$ cat src/rtl/dmem_arb_pkg.sv
// dmem_arbiter shared types, sizes and the address range check.
// Optional feature macro: DMEM_ARB_RR_EN (round-robin tie-break).
package dmem_arb_pkg;

  localparam int NUM_PORTS      = 2;
  localparam int DEPTH_DEF      = 256;
  localparam int WORD_BYTES_DEF = 8;

  typedef enum logic [1:0] {
    ST_IDLE,
    ST_ACCESS,
    ST_RESP
  } state_e;

  // A word access must fit entirely inside the array.
  function automatic logic adr_oob(
    input logic [63:0] adr,
    input int unsigned depth,
    input int unsigned wb
  );
    logic [63:0] last;
    last = 64'(depth - wb);
    return adr > last;
  endfunction

endpackage

$ cat src/rtl/dmem_arbiter_rr.sv
// rr_arbiter2: two-way grant with a last-grant pointer.
// DMEM_ARB_RR_EN selects round-robin; otherwise port 0 wins ties.
module rr_arbiter2
  import dmem_arb_pkg::*;
(
  input  logic       clk,
  input  logic       rst_n,
  input  logic [1:0] req,
  input  logic       upd,
  input  logic       upd_id,
  output logic       gnt_vld,
  output logic       gnt_id
);

`ifdef DMEM_ARB_RR_EN
  logic last_q;
  logic last_d;

  // Pointer follows the port that completed.
  always_comb begin
    last_d = last_q;
    if (upd) last_d = upd_id;
  end

  // Pointer starts at 1 so port 0 takes the first tie.
  always_ff @(posedge clk or negedge rst_n) begin
    if (!rst_n) last_q <= 1'b1;
    else        last_q <= last_d;
  end

  // On a tie the port not granted last wins.
  always_comb begin
    gnt_vld = |req;
    gnt_id  = 1'b0;
    unique case (1'b1)
      (req == 2'b11): gnt_id = ~last_q;
      req[1]:         gnt_id = 1'b1;
      default:        gnt_id = 1'b0;
    endcase
  end
`else
  logic unused_ok;
  assign unused_ok = ^{clk, rst_n, upd, upd_id};

  // Port 0 always has priority.
  always_comb begin
    gnt_vld = |req;
    gnt_id  = req[1] & ~req[0];
  end
`endif

endmodule

$ cat src/rtl/dmem_arbiter.sv
// dmem_arbiter: sequences one 64-bit access at a time for two ports.
// Optional feature macro: DMEM_ARB_RR_EN (round-robin tie-break).
module dmem_arbiter
  import dmem_arb_pkg::*;
#(
  parameter int DEPTH      = DEPTH_DEF,
  parameter int WORD_BYTES = WORD_BYTES_DEF
) (
  input  logic        clk,
  input  logic        rst_n,
  input  logic        p0_req,
  input  logic        p1_req,
  input  logic        p0_we,
  input  logic        p1_we,
  input  logic [63:0] p0_adr,
  input  logic [63:0] p1_adr,
  input  logic [63:0] p0_wdata,
  input  logic [63:0] p1_wdata,
  output logic        p0_ack,
  output logic        p1_ack,
  output logic        p0_err,
  output logic        p1_err,
  output logic [63:0] p0_rdata,
  output logic [63:0] p1_rdata,
  output logic [63:0] mem_adr,
  output logic [63:0] mem_datain,
  output logic        mem_w,
  output logic        mem_r,
  input  logic [63:0] mem_dataout
);

  state_e      state_q, state_d;
  logic        id_q, id_d;
  logic        we_q, we_d;
  logic        err_q, err_d;
  logic [63:0] adr_q, adr_d;
  logic [63:0] wdata_q, wdata_d;
  logic        mem_w_q, mem_w_d;
  logic        mem_r_q, mem_r_d;
  logic [1:0]  ack_q, ack_d;
  logic [1:0]  perr_q, perr_d;
  logic [63:0] rd0_q, rd0_d;
  logic [63:0] rd1_q, rd1_d;

  logic        gnt_vld;
  logic        gnt_id;
  logic        upd;
  logic        sel_we;
  logic [63:0] sel_adr;
  logic [63:0] sel_wdata;
  logic        sel_err;
  logic [63:0] rd;

  rr_arbiter2 u_arb (
    .clk     (clk),
    .rst_n   (rst_n),
    .req     ({p1_req, p0_req}),
    .upd     (upd),
    .upd_id  (id_q),
    .gnt_vld (gnt_vld),
    .gnt_id  (gnt_id)
  );

  // Winner's request fields and its range check.
  always_comb begin
    sel_we    = gnt_id ? p1_we    : p0_we;
    sel_adr   = gnt_id ? p1_adr   : p0_adr;
    sel_wdata = gnt_id ? p1_wdata : p0_wdata;
    sel_err   = adr_oob(sel_adr, DEPTH, WORD_BYTES);
    rd        = mem_r_q ? mem_dataout : 64'd0;
  end

  // Next-state and next-output logic for the access sequence.
  always_comb begin
    state_d = state_q;
    id_d    = id_q;
    we_d    = we_q;
    err_d   = err_q;
    adr_d   = adr_q;
    wdata_d = wdata_q;
    mem_w_d = 1'b0;
    mem_r_d = 1'b0;
    ack_d   = 2'b00;
    perr_d  = 2'b00;
    rd0_d   = 64'd0;
    rd1_d   = 64'd0;
    upd     = 1'b0;
    unique case (state_q)
      ST_IDLE: begin
        if (gnt_vld) begin
          id_d    = gnt_id;
          we_d    = sel_we;
          adr_d   = sel_adr;
          wdata_d = sel_wdata;
          err_d   = sel_err;
          mem_w_d = sel_we & ~sel_err;
          mem_r_d = ~sel_we & ~sel_err;
          state_d = ST_ACCESS;
        end
      end
      ST_ACCESS: begin
        ack_d[id_q]  = 1'b1;
        perr_d[id_q] = err_q;
        if (id_q) rd1_d = rd;
        else      rd0_d = rd;
        state_d = ST_RESP;
      end
      ST_RESP: begin
        upd     = 1'b1;
        state_d = ST_IDLE;
      end
      default: state_d = ST_IDLE;
    endcase
  end

  // State and registered outputs; reset clears strobes at once.
  always_ff @(posedge clk or negedge rst_n) begin
    if (!rst_n) begin
      state_q <= ST_IDLE;
      id_q    <= 1'b0;
      we_q    <= 1'b0;
      err_q   <= 1'b0;
      adr_q   <= 64'd0;
      wdata_q <= 64'd0;
      mem_w_q <= 1'b0;
      mem_r_q <= 1'b0;
      ack_q   <= 2'b00;
      perr_q  <= 2'b00;
      rd0_q   <= 64'd0;
      rd1_q   <= 64'd0;
    end else begin
      state_q <= state_d;
      id_q    <= id_d;
      we_q    <= we_d;
      err_q   <= err_d;
      adr_q   <= adr_d;
      wdata_q <= wdata_d;
      mem_w_q <= mem_w_d;
      mem_r_q <= mem_r_d;
      ack_q   <= ack_d;
      perr_q  <= perr_d;
      rd0_q   <= rd0_d;
      rd1_q   <= rd1_d;
    end
  end

  assign mem_adr    = adr_q;
  assign mem_datain = wdata_q;
  assign mem_w      = mem_w_q;
  assign mem_r      = mem_r_q;
  assign p0_ack     = ack_q[0];
  assign p1_ack     = ack_q[1];
  assign p0_err     = perr_q[0];
  assign p1_err     = perr_q[1];
  assign p0_rdata   = rd0_q;
  assign p1_rdata   = rd1_q;

endmodule

$ cat config.mk
export PLATFORM = ihp-sg13g2
export DESIGN_NAME = dmem_arbiter
export DESIGN_NICKNAME = d
export VERILOG_FILES = /design/src/rtl/dmem_arb_pkg.sv /design/src/rtl/dmem_arbiter_rr.sv /design/src/rtl/dmem_arbiter.sv
export SDC_FILE = /design/constraint.sdc
export NUM_CORES = 1
export LEC_CHECK = 0
export ABC_AREA = 0
export BUFFER_PORTS_ARGS = -buffer_cell sg13g2_buf_2
export CELL_PAD_IN_SITES_DETAIL_PLACEMENT = 1
export CELL_PAD_IN_SITES_GLOBAL_PLACEMENT = 1
export CORE_MARGIN = 35
export CORE_UTILIZATION = 38
export DETAILED_ROUTE_END_ITERATION = 7
export PLACE_DENSITY = 0.9
export SETUP_SLACK_MARGIN = 0.3
export SLEW_MARGIN = 20
export SYNTH_ARGS = -nofsm -noshare
export SYNTH_HDL_FRONTEND = slang
export SYNTH_SLANG_ARGS = --single-unit
$ cat constraint.sdc
create_clock -name clk -period 1.35 [get_ports clk]
set_clock_uncertainty 0.05 [all_clocks]
set_input_delay 0.135 -clock clk [delete_from_list [all_inputs] [get_ports clk]]
set_output_delay 0.135 -clock clk [all_outputs]
set_load 0.02 [all_outputs]
Yosys cells after proc, flatten, opt, wreduce, memory -nomap -nowiden. Cells that the tools add are included.

Bits in registers: 266. Output and inout port bits: 262. Bits of input ports: 326.

Muxes and demuxes: 18. Reductions and logical operators: 4. Magnitude comparators: 3. Eq/ne operators: 2. Bitwise gates (word level): 7.

Operators with widths (count): $mux 64 (7); $gt 64x8->1 const B (1); $mux 1 (6); $mux 2 (3); $pmux 2 s2 (1); $and 1x1->1 (3); $not 1->1 (3); $and 2x2->2 (1); $eq 2x1->1 const B (1); $logic_not 2->1 (1); $lt 1x2->1 const B (1); $ne 2x2->1 const B (1); $reduce_and 2->1 (1); $reduce_or 2->1 (1); $demux 1 s1 (1); $ge 1x1->1 const B (1); $logic_and 1x1->1 (1).

Longest topological paths before layout. Gate-level depths: netlist (run 1).

Word-level depth: 8. Mapped depth: 6. Mapped depth without buffers: 5.

Modules after synthesis. From an unflattened synthesis (run 1), not the netlist that was laid out.

Cell total of the unflattened synthesis: 1129. Area total of the unflattened synthesis: 20437.4 sq um.

Modules (own cells, without submodules): dmem_arbiter (sequential area each 13031.0 sq um, cells each 1127, times used 1, area each 20419.2 sq um); rr_arbiter2 (sequential area each 0.0 sq um, cells each 2, times used 1, area each 18.1 sq um).

Worst setup path after synthesis (run 1). Ideal clock, no wire load.

Path type: in2reg. Start point: input port p1_adr[11]. End point: register mem_r_q, in the netlist mem_r. Stages on the path: 5. Arrival: 0.801 ns. Slack: 0.381 ns. Cell sequence: or4_1 nor4_2 nand4_1 a22oi_1 and3_1.

Word-level cells in the longest chain between the ends: 6.

Ends and longest elaborated chain: start, declared (line dmem_arbiter.sv:16) `input logic [63:0] p1_adr,`; $mux 64 (line dmem_arbiter.sv:67) `sel_adr = gnt_id ? p1_adr : p0_adr;`; $gt 64x8->1 (line dmem_arb_pkg.sv:23) `return adr > last;`; $not 1->1 (line dmem_arbiter.sv:97) `mem_r_d = ~sel_we & ~sel_err;`; $and 1x1->1 (line dmem_arbiter.sv:97); $mux 1 (line dmem_arbiter.sv:90) `if (gnt_vld) begin`; $mux 1 (line dmem_arbiter.sv:88) `unique case (state_q)`; net mem_r_d (line dmem_arbiter.sv:39) `logic mem_r_q, mem_r_d;`; end signal, assigned (line dmem_arbiter.sv:139) `mem_r_q <= mem_r_d;`; end, declared (line dmem_arbiter.sv:39).

The timed path passes the listed nets, and every way through them passes these cells. A chain may end at the register's enable or synchronous reset.

Worst setup path after layout (run 1).
Start point: register state_q[0]. End point: register id_q.

Word-level cells in the longest chain between the ends: 2.

Ends and longest elaborated chain: start, declared (line dmem_arbiter.sv:32) `state_e state_q, state_d;`; start signal, assigned (line dmem_arbiter.sv:132) `state_q <= state_d;`; $logic_not 2->1; $reduce_and 2->1 (no source line); end signal, assigned (line dmem_arbiter.sv:133) `id_q <= id_d;`; end, declared (line dmem_arbiter.sv:33) `logic id_q, id_d;`.

Every way passes these cells.

==> flow_summary.json, run 1 <==
{
  "synthCells": 837,
  "min-delay-path-class": "in2reg",
  "clock-sinks": 266,
  "clkTransAtPathRegs_ns": 0.03,
  "finalCriticalPeriod_ns": 1.12,
  "path_max_fanout": 2,
  "place_inst": 1514,
  "path_class": "reg2reg",
  "r2r-start": "state_q[0]",
  "grt_busiest_layer": "Metal2",
  "synthesis.area_sq_um": 20400,
  "avgViaCountPerCell": 6.23,
  "postSynthAreaPerCell_sq_um": 24.4,
  "antenna_found_initial": 0,
  "gr-usage-metal2_pct": 28.0,
  "ant_nets": 0,
  "ys_seq_area_share_pct": 63.7,
  "design.final.nets": 1975,
  "yosys_warnings": 1,
  "critPathLaunch": "state_q[0]",
  "p_leak_nw": 1480,
  "total_power_mw": 30.5,
  "gp_congestion": 0.648,
  "dpl.hpwl_mm": 63.2,
  "synth_cell_types": 27,
  "r2r_cells": 11,
  "dr.pass1.iters": 4,
  "cp.arrival_ns": 1.25,
  "drive_above_1_share_pct": 46.2,
  "htreeDepth": 3,
  "initial_core_util_pct": 38.9,
  "num-fill-cells": 3131,
  "crit_required_ns": 1.48,
  "synth_fp_nets": 1163,
  "yosys.area.top_type_share_pct": 63.7,
  "layout_common_cells": "buf_2 (627), dfrbpq_1 (263), mux2_1 (256), nor2_1 (125), buf_1 (73)",
  "cts-root-buf": "buf_8",
  "hp-start": "p1_we",
  "clockBufferDepth": 3,
  "drv_fanout": 0,
  "regToRegSetupSlack_ns": 0.23,
  "worstMarginPinSlew_ns": 0.309,
  "syn2layout_area_growth_pct": 51.0,
  "seqCellArea_sq_um": 13000,
  "fin_util_pct": 58.7,
  "wl_metal4_mm": 2.17,
  "overflow": 0,
  "synthTopCellsByArea": "dfrbpq_1 (64%), mux2_1 (23%), nor2_1 (4.7%)",
  "die-area_sq_um": 91200,
  "use_metal4_pct": 0.271,
  "grt.metal3_usage_pct": 18.3,
  "die_width_microns": 302,
  "fp-row-count": 60,
  "synth_top_area_cell": "dfrbpq_1",
  "io_pins": 588,
  "clk_latency_ns": 0.30,
  "startpoint_type": "flip-flop",
  "wl_mm": 84.6,
  "slew_violations": 0,
  "numCtsBuffers": 43,
  "power_density_nw_per_um2": 989,
  "metal3_length_mm": 37.9,
  "status": "finished, final reports clean",
  "metal2_length_mm": 44.5,
  "multi_input_comb_area_sq_um": 6940,
  "holdPathEnd": "mem_r",
  "track_usage_pct": 11.4,
  "grt_pass1_wl_mm": 110,
  "whs_path_depth": 3,
  "num_vias": 10300,
  "fin_cells": 1654,
  "core_region_area_sq_um": 52600,
  "die_h_microns": 302,
  "cts_tree": "built",
  "hold_violations": 0,
  "wl_per_cell_microns": 51.1,
  "drv_cap": 0,
  "final_common_cell": "buf_2",
  "placed_area_sq_um": 26500,
  "vdd_drop_max_mv": 14.6,
  "first_iter_violations": 703,
  "slew_headroom_pct": 87.7,
  "grt_setup_unrepaired": "true",
  "io_buffers": 587,
  "drc": 0,
  "post-route-period-util_pct": 82.7,
  "finalInstanceArea_sq_um": 30900,
  "taps": 0,
  "max_freq_ghz": 0.895,
  "grt_pass1_vias": 10900,
  "endpoint_kind": "flip-flop",
  "diodes": 0,
  "timing.rr.end": "id_q",
  "ys_ff_latch": 266,
  "setup_violations": 0,
  "grt_start_max_net_pins": 9
}
## through the flow
step                      setup slack [ns]  hold slack (ns)  TNS, ns
after floorplan                      0.381            0.157        0
after global placement              -0.152            0.230   -0.413
after detailed placement           -0.0941            0.238   -0.241
after CTS                            0.280           0.0366        0
after global routing                 0.180           0.0334        0
final                                0.233           0.0509        0
## cell families (layout without fill, tap and decap cells)
kind of cell           count (synthesis)  count (layout)  synth area share, %
AOI/OAI and AO/OA                      9               9                0.434
buffers and inverters                 55             872                 3.12
DFF                                  266             266                 63.7
muxes                                256             256                 22.7
and+or+nand+nor                      251             251                 9.98
## registers in the layout (all words and copies together), names as in the netlist, 2 cells and up
name,flops
ack_q,2
mem_adr,64
mem_datain,64
p0_rdata,64
p1_rdata,64
perr_q,2
state_q,2
## critical path, cell delays in order (launching register included)
cell and delay [ns]:
dfrbpq_2 0.19, nor2_2 0.07, buf_1 0.08, buf_1 0.08, buf_1 0.07, buf_2 0.07
buf_2 0.07, buf_1 0.06, buf_2 0.08, buf_8 0.07, a21oi_2 0.05, a21oi_2 0.05
## where the power goes
| group | switching, mW | internal (mW) | total [mW] |
|---|---|---|---|
| clock network | 2.56 | 4.88 | 7.45 |
| registers | 0.725 | 13.4 | 14.2 |
| logic | 4.16 | 4.77 | 8.93 |
| total | 7.45 | 23.1 | 30.5 |
## layout make-up
type	count	share of cell area, %
inverters	4	0.165
clock buffers	50	6.71
multi-input cells	516	22.5
repair buffers	818	28.4
flip-flops and latches	266	42.2
## synth_stat cells, drive strengths merged
library cell	count
nor2b	2
nor4	26
nor2	132
nand2	65
or2	2
a22oi	2
and3	4
nand2b	3
or4	2
mux2	256
inv	4
nand4	8
a21oi	4
a21o	1
nor3	4
o21ai	2
buf	51
and2	3
dfrbpq	266
## timing repair
action                     in CTS  in global routing
hold buffers                   66                  0
gates resized for setup        52                 81
hold endpoints to repair      128                  0
setup endpoints to repair     224                178
setup buffers                  14                 10
pin swaps                       1                  2
## routing by layer
layer | vias up | part of all wire (%)
Metal1 | 4738 | -
Metal2 | 5273 | 53
Metal3 | 297 | 45
Metal4 | 2 | 2.6
Metal5 | - | 0.019
## worst max-delay path by stage
| stage | to |
|---|---|
| 4_1_cts | mem_adr[62] |
| 5_1_grt | id_q |
| 2_1_floorplan | mem_r |
| 6_report | id_q |
| 3_3_place_gp | err_q |
| 3_5_place_dp | err_q |
Power figures use the tool's default switching activity.
==> inputs of run 2 (changes only) <==
--- a/config.mk
+++ b/config.mk
@@ -10,9 +10,9 @@
 export CELL_PAD_IN_SITES_DETAIL_PLACEMENT = 1
 export CELL_PAD_IN_SITES_GLOBAL_PLACEMENT = 1
 export CORE_MARGIN = 35
-export CORE_UTILIZATION = 38
+export CORE_UTILIZATION = 34
 export DETAILED_ROUTE_END_ITERATION = 7
-export PLACE_DENSITY = 0.9
+export PLACE_DENSITY = 0.85
 export SETUP_SLACK_MARGIN = 0.3
 export SLEW_MARGIN = 20
 export SYNTH_ARGS = -nofsm -noshare
==> constraint.sdc (replaced) <==
create_clock -name clk -period 0.9 [get_ports clk]
set_clock_uncertainty 0.05 [all_clocks]
set_input_delay 0.09 -clock clk [delete_from_list [all_inputs] [get_ports clk]]
set_output_delay 0.09 -clock clk [all_outputs]
set_load 0.02 [all_outputs]
==> run 2 against run 1 <==
  * The flow now finishes with violations (negative hold slack, negative setup slack)
  * Maximum frequency is 6.1% higher
  * Routed wire length is 29% higher
  * Non-clock buffer count is 231 higher
  * Cell count is 14% higher
  * Critical endpoint is now mem_adr[46]
==> flow_summary.json, run 2 (synthesis gave the netlist of run 1 again) <==
{
  "dr.pass1.iters": 5,
  "syn2layout_area_growth_pct": 87.0,
  "status": "finished, violations left",
  "first_iter_violations": 1171,
  "clockBufferDepth": 3,
  "setup_tns_ns": -18.21,
  "max_freq_ghz": 0.950,
  "grt_pass1_vias": 12100,
  "wl_mm": 109,
  "finalInstanceArea_sq_um": 38200,
  "setup_ws_ns": -0.153,
  "cts_tree": "built",
  "postCtsHoldBufs": 77,
  "cts-root-buf": "buf_8",
  "p_leak_nw": 1620,
  "cp.arrival_ns": 1.17,
  "startpoint_type": "flip-flop",
  "grt_start_max_net_pins": 9,
  "r2r-start": "state_q[0]",
  "clk_latency_ns": 0.30,
  "vdd_drop_max_mv": 18.0,
  "clock-sinks": 266,
  "track_usage_pct": 12.0,
  "design.final.nets": 2206,
  "gp_congestion": 0.657,
  "hold_violations": 1,
  "setup_violations": 261,
  "drc": 0,
  "drv_fanout": 0,
  "initial_core_util_pct": 34.5,
  "power_density_nw_per_um2": 1450,
  "antenna_found_initial": 1,
  "io_buffers": 587,
  "worstMarginPinSlew_ns": 0.319,
  "fp-row-count": 64,
  "endpoint_kind": "flip-flop",
  "io_pins": 588,
  "grt_setup_unrepaired": "true",
  "crit_required_ns": 1.02,
  "clkTransAtPathRegs_ns": 0.03,
  "placed_area_sq_um": 28400,
  "ant_nets": 0,
  "core_region_area_sq_um": 59200,
  "drive_above_1_share_pct": 62.0,
  "taps": 0,
  "post-route-period-util_pct": 117,
  "avgViaCountPerCell": 6.64,
  "min-delay-path-class": "in2reg",
  "timing.hold.ws_ns": -0.0207,
  "finalCriticalPeriod_ns": 1.05,
  "numCtsBuffers": 43,
  "drv_cap": 0,
  "path_class": "reg2reg",
  "hp-start": "p1_we",
  "die_width_microns": 315,
  "critPathLaunch": "state_q[0]",
  "htreeDepth": 3,
  "dpl.hpwl_mm": 66.5,
  "num-fill-cells": 3204,
  "die_h_microns": 315,
  "final_common_cell": "buf_2",
  "die-area_sq_um": 99400,
  "slew_violations": 0,
  "wl_per_cell_microns": 57.8,
  "path_max_fanout": 8,
  "violations": "negative hold slack, negative setup slack",
  "layout_common_cells": "buf_2 (417), buf_8 (282), mux2_1 (256), buf_1 (230), dfrbpq_2 (219)",
  "num_vias": 12500,
  "grt_pass1_wl_mm": 126,
  "fin_util_pct": 64.6,
  "overflow": 0,
  "slew_headroom_pct": 87.3
}
==> run 2: cell count changes in the layout (fill, tap and decap cells not counted), moves of 9 or more <==
cell	change
buf_8	+251
nor2_1	-123
dfrbpq_1	-216
buf_16	+30
buf_2	-210
dlygate4sd3_1	+11
nand2_2	+9
nor2_2	+123
nand2_1	-9
buf_1	+157
dfrbpq_2	+216
==> run 2: what timing repair did <==
item,in CTS,in global routing
pin swaps,65,7
setup buffers,52,48
hold endpoints to repair,137,1
endpoints found under the setup margin,528,528
resized for setup,444,407
==> run 2: stage by stage <==
step	cells	total power, mW	worst slack, ns	hold WS [ns]
global placement	1657	33.2	-0.431	0.205
CTS	1837	50.3	-0.146	-0.0314
detailed placement	1658	33.6	-0.485	0.212
floorplan	837	27.5	-0.0207	0.112
finish	1886	55.4	-0.153	-0.0207
global route	1886	56.6	-0.236	-0.0287
==> run 2: final timing paths <==
kind                       slack [ns]  cells after the start              to
setup reg to reg                -0.15                      7     mem_adr[46]
hold / removal                  -0.02                      3           mem_r
max in group asynchronous        0.38                      4  mem_datain[59]
min in group asynchronous        0.12                      3    p1_rdata[43]
setup / recovery                -0.15                      7     mem_adr[46]
hold reg to reg                  0.27                      2            id_q
==> run 2: cell type report <==
type | instances | area [sq um] | share of cell area [%]
Multi-Input combinational cell | 516 | 7340 | 19.2
Clock buffer | 50 | 2070 | 5.42
Antenna cell | 1 | 5.44 | 0.0142
Timing Repair Buffer | 1049 | 15400 | 40.2
Sequential cell | 266 | 13400 | 35.1
Inverter | 4 | 34.5 | 0.0902
==> run 2: power by group <==
group          switching [mW]  internal (mW)  total (mW)
registers                1.95           20.7        22.7
clock network            4.10           7.33        11.4
logic                    7.97           13.3        21.3
total                    14.0           41.4        55.4
==> run 2: worst max-delay path, stage by stage (launching register included) <==
cell      delay, ns
dfrbpq_2       0.18
nor2_2         0.07
nand2b_1       0.09
inv_2          0.07
buf_16         0.10
buf_16         0.09
buf_16         0.08
mux2_1         0.18
==> run 2: per-layer routing <==
metal / vias up / wire length [microns] / GRT usage, %
Metal1: 5204 / - / -
Metal4: 19 / 6440 / 1.20
Metal3: 669 / 43100 / 17.7
Metal5: - / 123 / 0
Metal2: 6626 / 59400 / 30.6
==> inputs of run 3 (changes only) <==
--- a/config.mk
+++ b/config.mk
@@ -6,7 +6,7 @@
 export NUM_CORES = 1
 export LEC_CHECK = 0
 export ABC_AREA = 0
-export BUFFER_PORTS_ARGS = -buffer_cell sg13g2_buf_2
+export BUFFER_PORTS_ARGS = -buffer_cell sg13g2_buf_1
 export CELL_PAD_IN_SITES_DETAIL_PLACEMENT = 1
 export CELL_PAD_IN_SITES_GLOBAL_PLACEMENT = 1
 export CORE_MARGIN = 35
==> run 3 against run 2 <==
  * The flow finishes with violations (negative setup slack)
  * Hold slack gained 0.047 ns
  * Routed wire length decreased by 4.0%
  * Clock-buffer cell count stayed put
  * Sequential share of layout area up 0.30 points
  * Utilization shrank 0.59 points
  * Critical path type unchanged
  * Critical endpoint is now p0_rdata[26]
==> flow_summary.json, run 3 (synthesis gave the netlist of run 1 again) <==
{
  "power_density_nw_per_um2": 1460,
  "place_inst": 1643,
  "cts-root-buf": "buf_8",
  "die_h_microns": 315,
  "wl_metal4_mm": 5.09,
  "gp_congestion": 0.656,
  "taps": 0,
  "wl_per_cell_microns": 55.5,
  "path_class": "reg2reg",
  "design.final.nets": 2208,
  "final_common_cell": "buf_1",
  "vdd_drop_max_mv": 28.1,
  "crit_required_ns": 1.02,
  "ant_nets": 0,
  "drv_cap": 0,
  "total_power_mw": 55.2,
  "clock-sinks": 266,
  "drv_fanout": 0,
  "max_freq_ghz": 0.960,
  "p_leak_nw": 1610,
  "grt_pass1_wl_mm": 123,
  "crit_family": "buffers and inverters",
  "slew_violations": 0,
  "drc": 0,
  "fin_util_pct": 64.0,
  "setup_tns_ns": -16.45,
  "startpoint_type": "flip-flop",
  "fin_cells": 1887,
  "overflow": 0,
  "io_pins": 588,
  "first_iter_violations": 1063,
  "layout_common_cells": "buf_1 (594), buf_8 (277), mux2_1 (256), dfrbpq_2 (213), nor2_2 (131)",
  "initial_core_util_pct": 34.5,
  "die_width_microns": 315,
  "io_buffers": 587,
  "path_max_fanout": 4,
  "post-route-period-util_pct": 116,
  "clk_latency_ns": 0.31,
  "crit_buf_inv": 5,
  "wl_mm": 105,
  "setup_ws_ns": -0.141,
  "worstMarginPinSlew_ns": 0.324,
  "diodes": 0,
  "regToRegSetupSlack_ns": -0.14,
  "crit_cells": 8,
  "cts_tree": "built",
  "hold_violations": 0,
  "grt_pass1_vias": 11900,
  "worst_path_largest_cell_delay_ns": 0.18,
  "violations": "negative setup slack",
  "finalInstanceArea_sq_um": 37900,
  "core_region_area_sq_um": 59200,
  "cp-endpoint": "p0_rdata[26]",
  "clockBufferDepth": 3,
  "crit_slowest_cell": "dfrbpq_2",
  "avgViaCountPerCell": 6.43,
  "setup_violations": 259,
  "cp.arrival_ns": 1.16,
  "min-delay-path-class": "in2reg",
  "grt_setup_unrepaired": "true",
  "r2r-start": "state_q[1]",
  "die-area_sq_um": 99400,
  "placed_area_sq_um": 27200,
  "drive_above_1_share_pct": 43.0,
  "num-fill-cells": 3247,
  "htreeDepth": 3,
  "dr.pass1.iters": 4,
  "clkTransAtPathRegs_ns": 0.03,
  "dpl.hpwl_mm": 65.3,
  "finalCriticalPeriod_ns": 1.04,
  "critPathLaunch": "state_q[1]",
  "endpoint_kind": "flip-flop",
  "track_usage_pct": 11.7,
  "fp-row-count": 64,
  "status": "finished, violations left",
  "metal3_length_mm": 42.1,
  "timing.rr.end": "p0_rdata[26]",
  "grt_start_max_net_pins": 9,
  "num_vias": 12100,
  "r2r_cells": 8,
  "slew_headroom_pct": 87.1,
  "antenna_found_initial": 1,
  "crit_chain": "buf_1 -> nor2b_2 -> nand2b_2 -> buf_1 -> buf_2 -> buf_8 -> buf_8 -> nor2_2",
  "syn2layout_area_growth_pct": 85.3,
  "metal2_length_mm": 57.4,
  "numCtsBuffers": 43
}
-- run 3: where the power goes --
part	total [mW]	internal, mW	switching (mW)
combinational	21.0	13.3	7.76
sequential	22.6	20.7	1.86
clock	11.5	7.33	4.19
total	55.2	41.3	13.8
-- run 3: cell type report --
| cell class | instances | area, sq um | share of cell area, % |
|---|---|---|---|
| sequential | 266 | 13400 | 35.4 |
| clock buffer | 50 | 2070 | 5.47 |
| multi-input combinational | 516 | 7420 | 19.6 |
| inverter | 4 | 52.6 | 0.139 |
| timing repair buffer | 1051 | 14900 | 39.4 |
-- run 3: routing by layer --
layer	global-route usage [%]	share of wire, %
Metal4	0.706	4.9
Metal2	30.2	55
Metal3	17.2	40
Metal5	0	0.023
-- run 3: how the worst min path moves through the flow --
stage                     from             end  slack [ns]  cells after the start
4_1_cts           p1_wdata[10]  mem_datain[10]      0.0001                      3
3_3_place_gp   mem_dataout[62]    p0_rdata[62]        0.20                      3
6_report          p1_wdata[19]  mem_datain[19]        0.03                      3
2_1_floorplan           p0_req            id_q        0.11                      1
3_5_place_dp   mem_dataout[10]    p0_rdata[10]        0.20                      3
5_1_grt           p0_wdata[28]  mem_datain[28]       0.005                      3
-- run 3: repair_timing --
item / 4_1_cts / 5_1_grt
endpoints found under the hold margin: 141 / 1
hold buffers: 80 / 1
endpoints found under the setup margin: 527 / 528
setup buffers: 66 / 47
gates resized for setup: 519 / 581
pin swaps: 64 / 16
-- run 3: tightest hold or removal path, cell delays in order --
cell and delay, ns:
buf_1 0.05, mux2_1 0.10, mux2_1 0.09
-- run 3: through the flow --
stage / setup slack, ns / hold WS (ns)
after floorplan: -0.0207 / 0.112
after global placement: -0.479 / 0.200
after detailed placement: -0.499 / 0.204
after CTS: -0.167 / 0.000144
after global routing: -0.201 / 0.00481
final: -0.141 / 0.0261
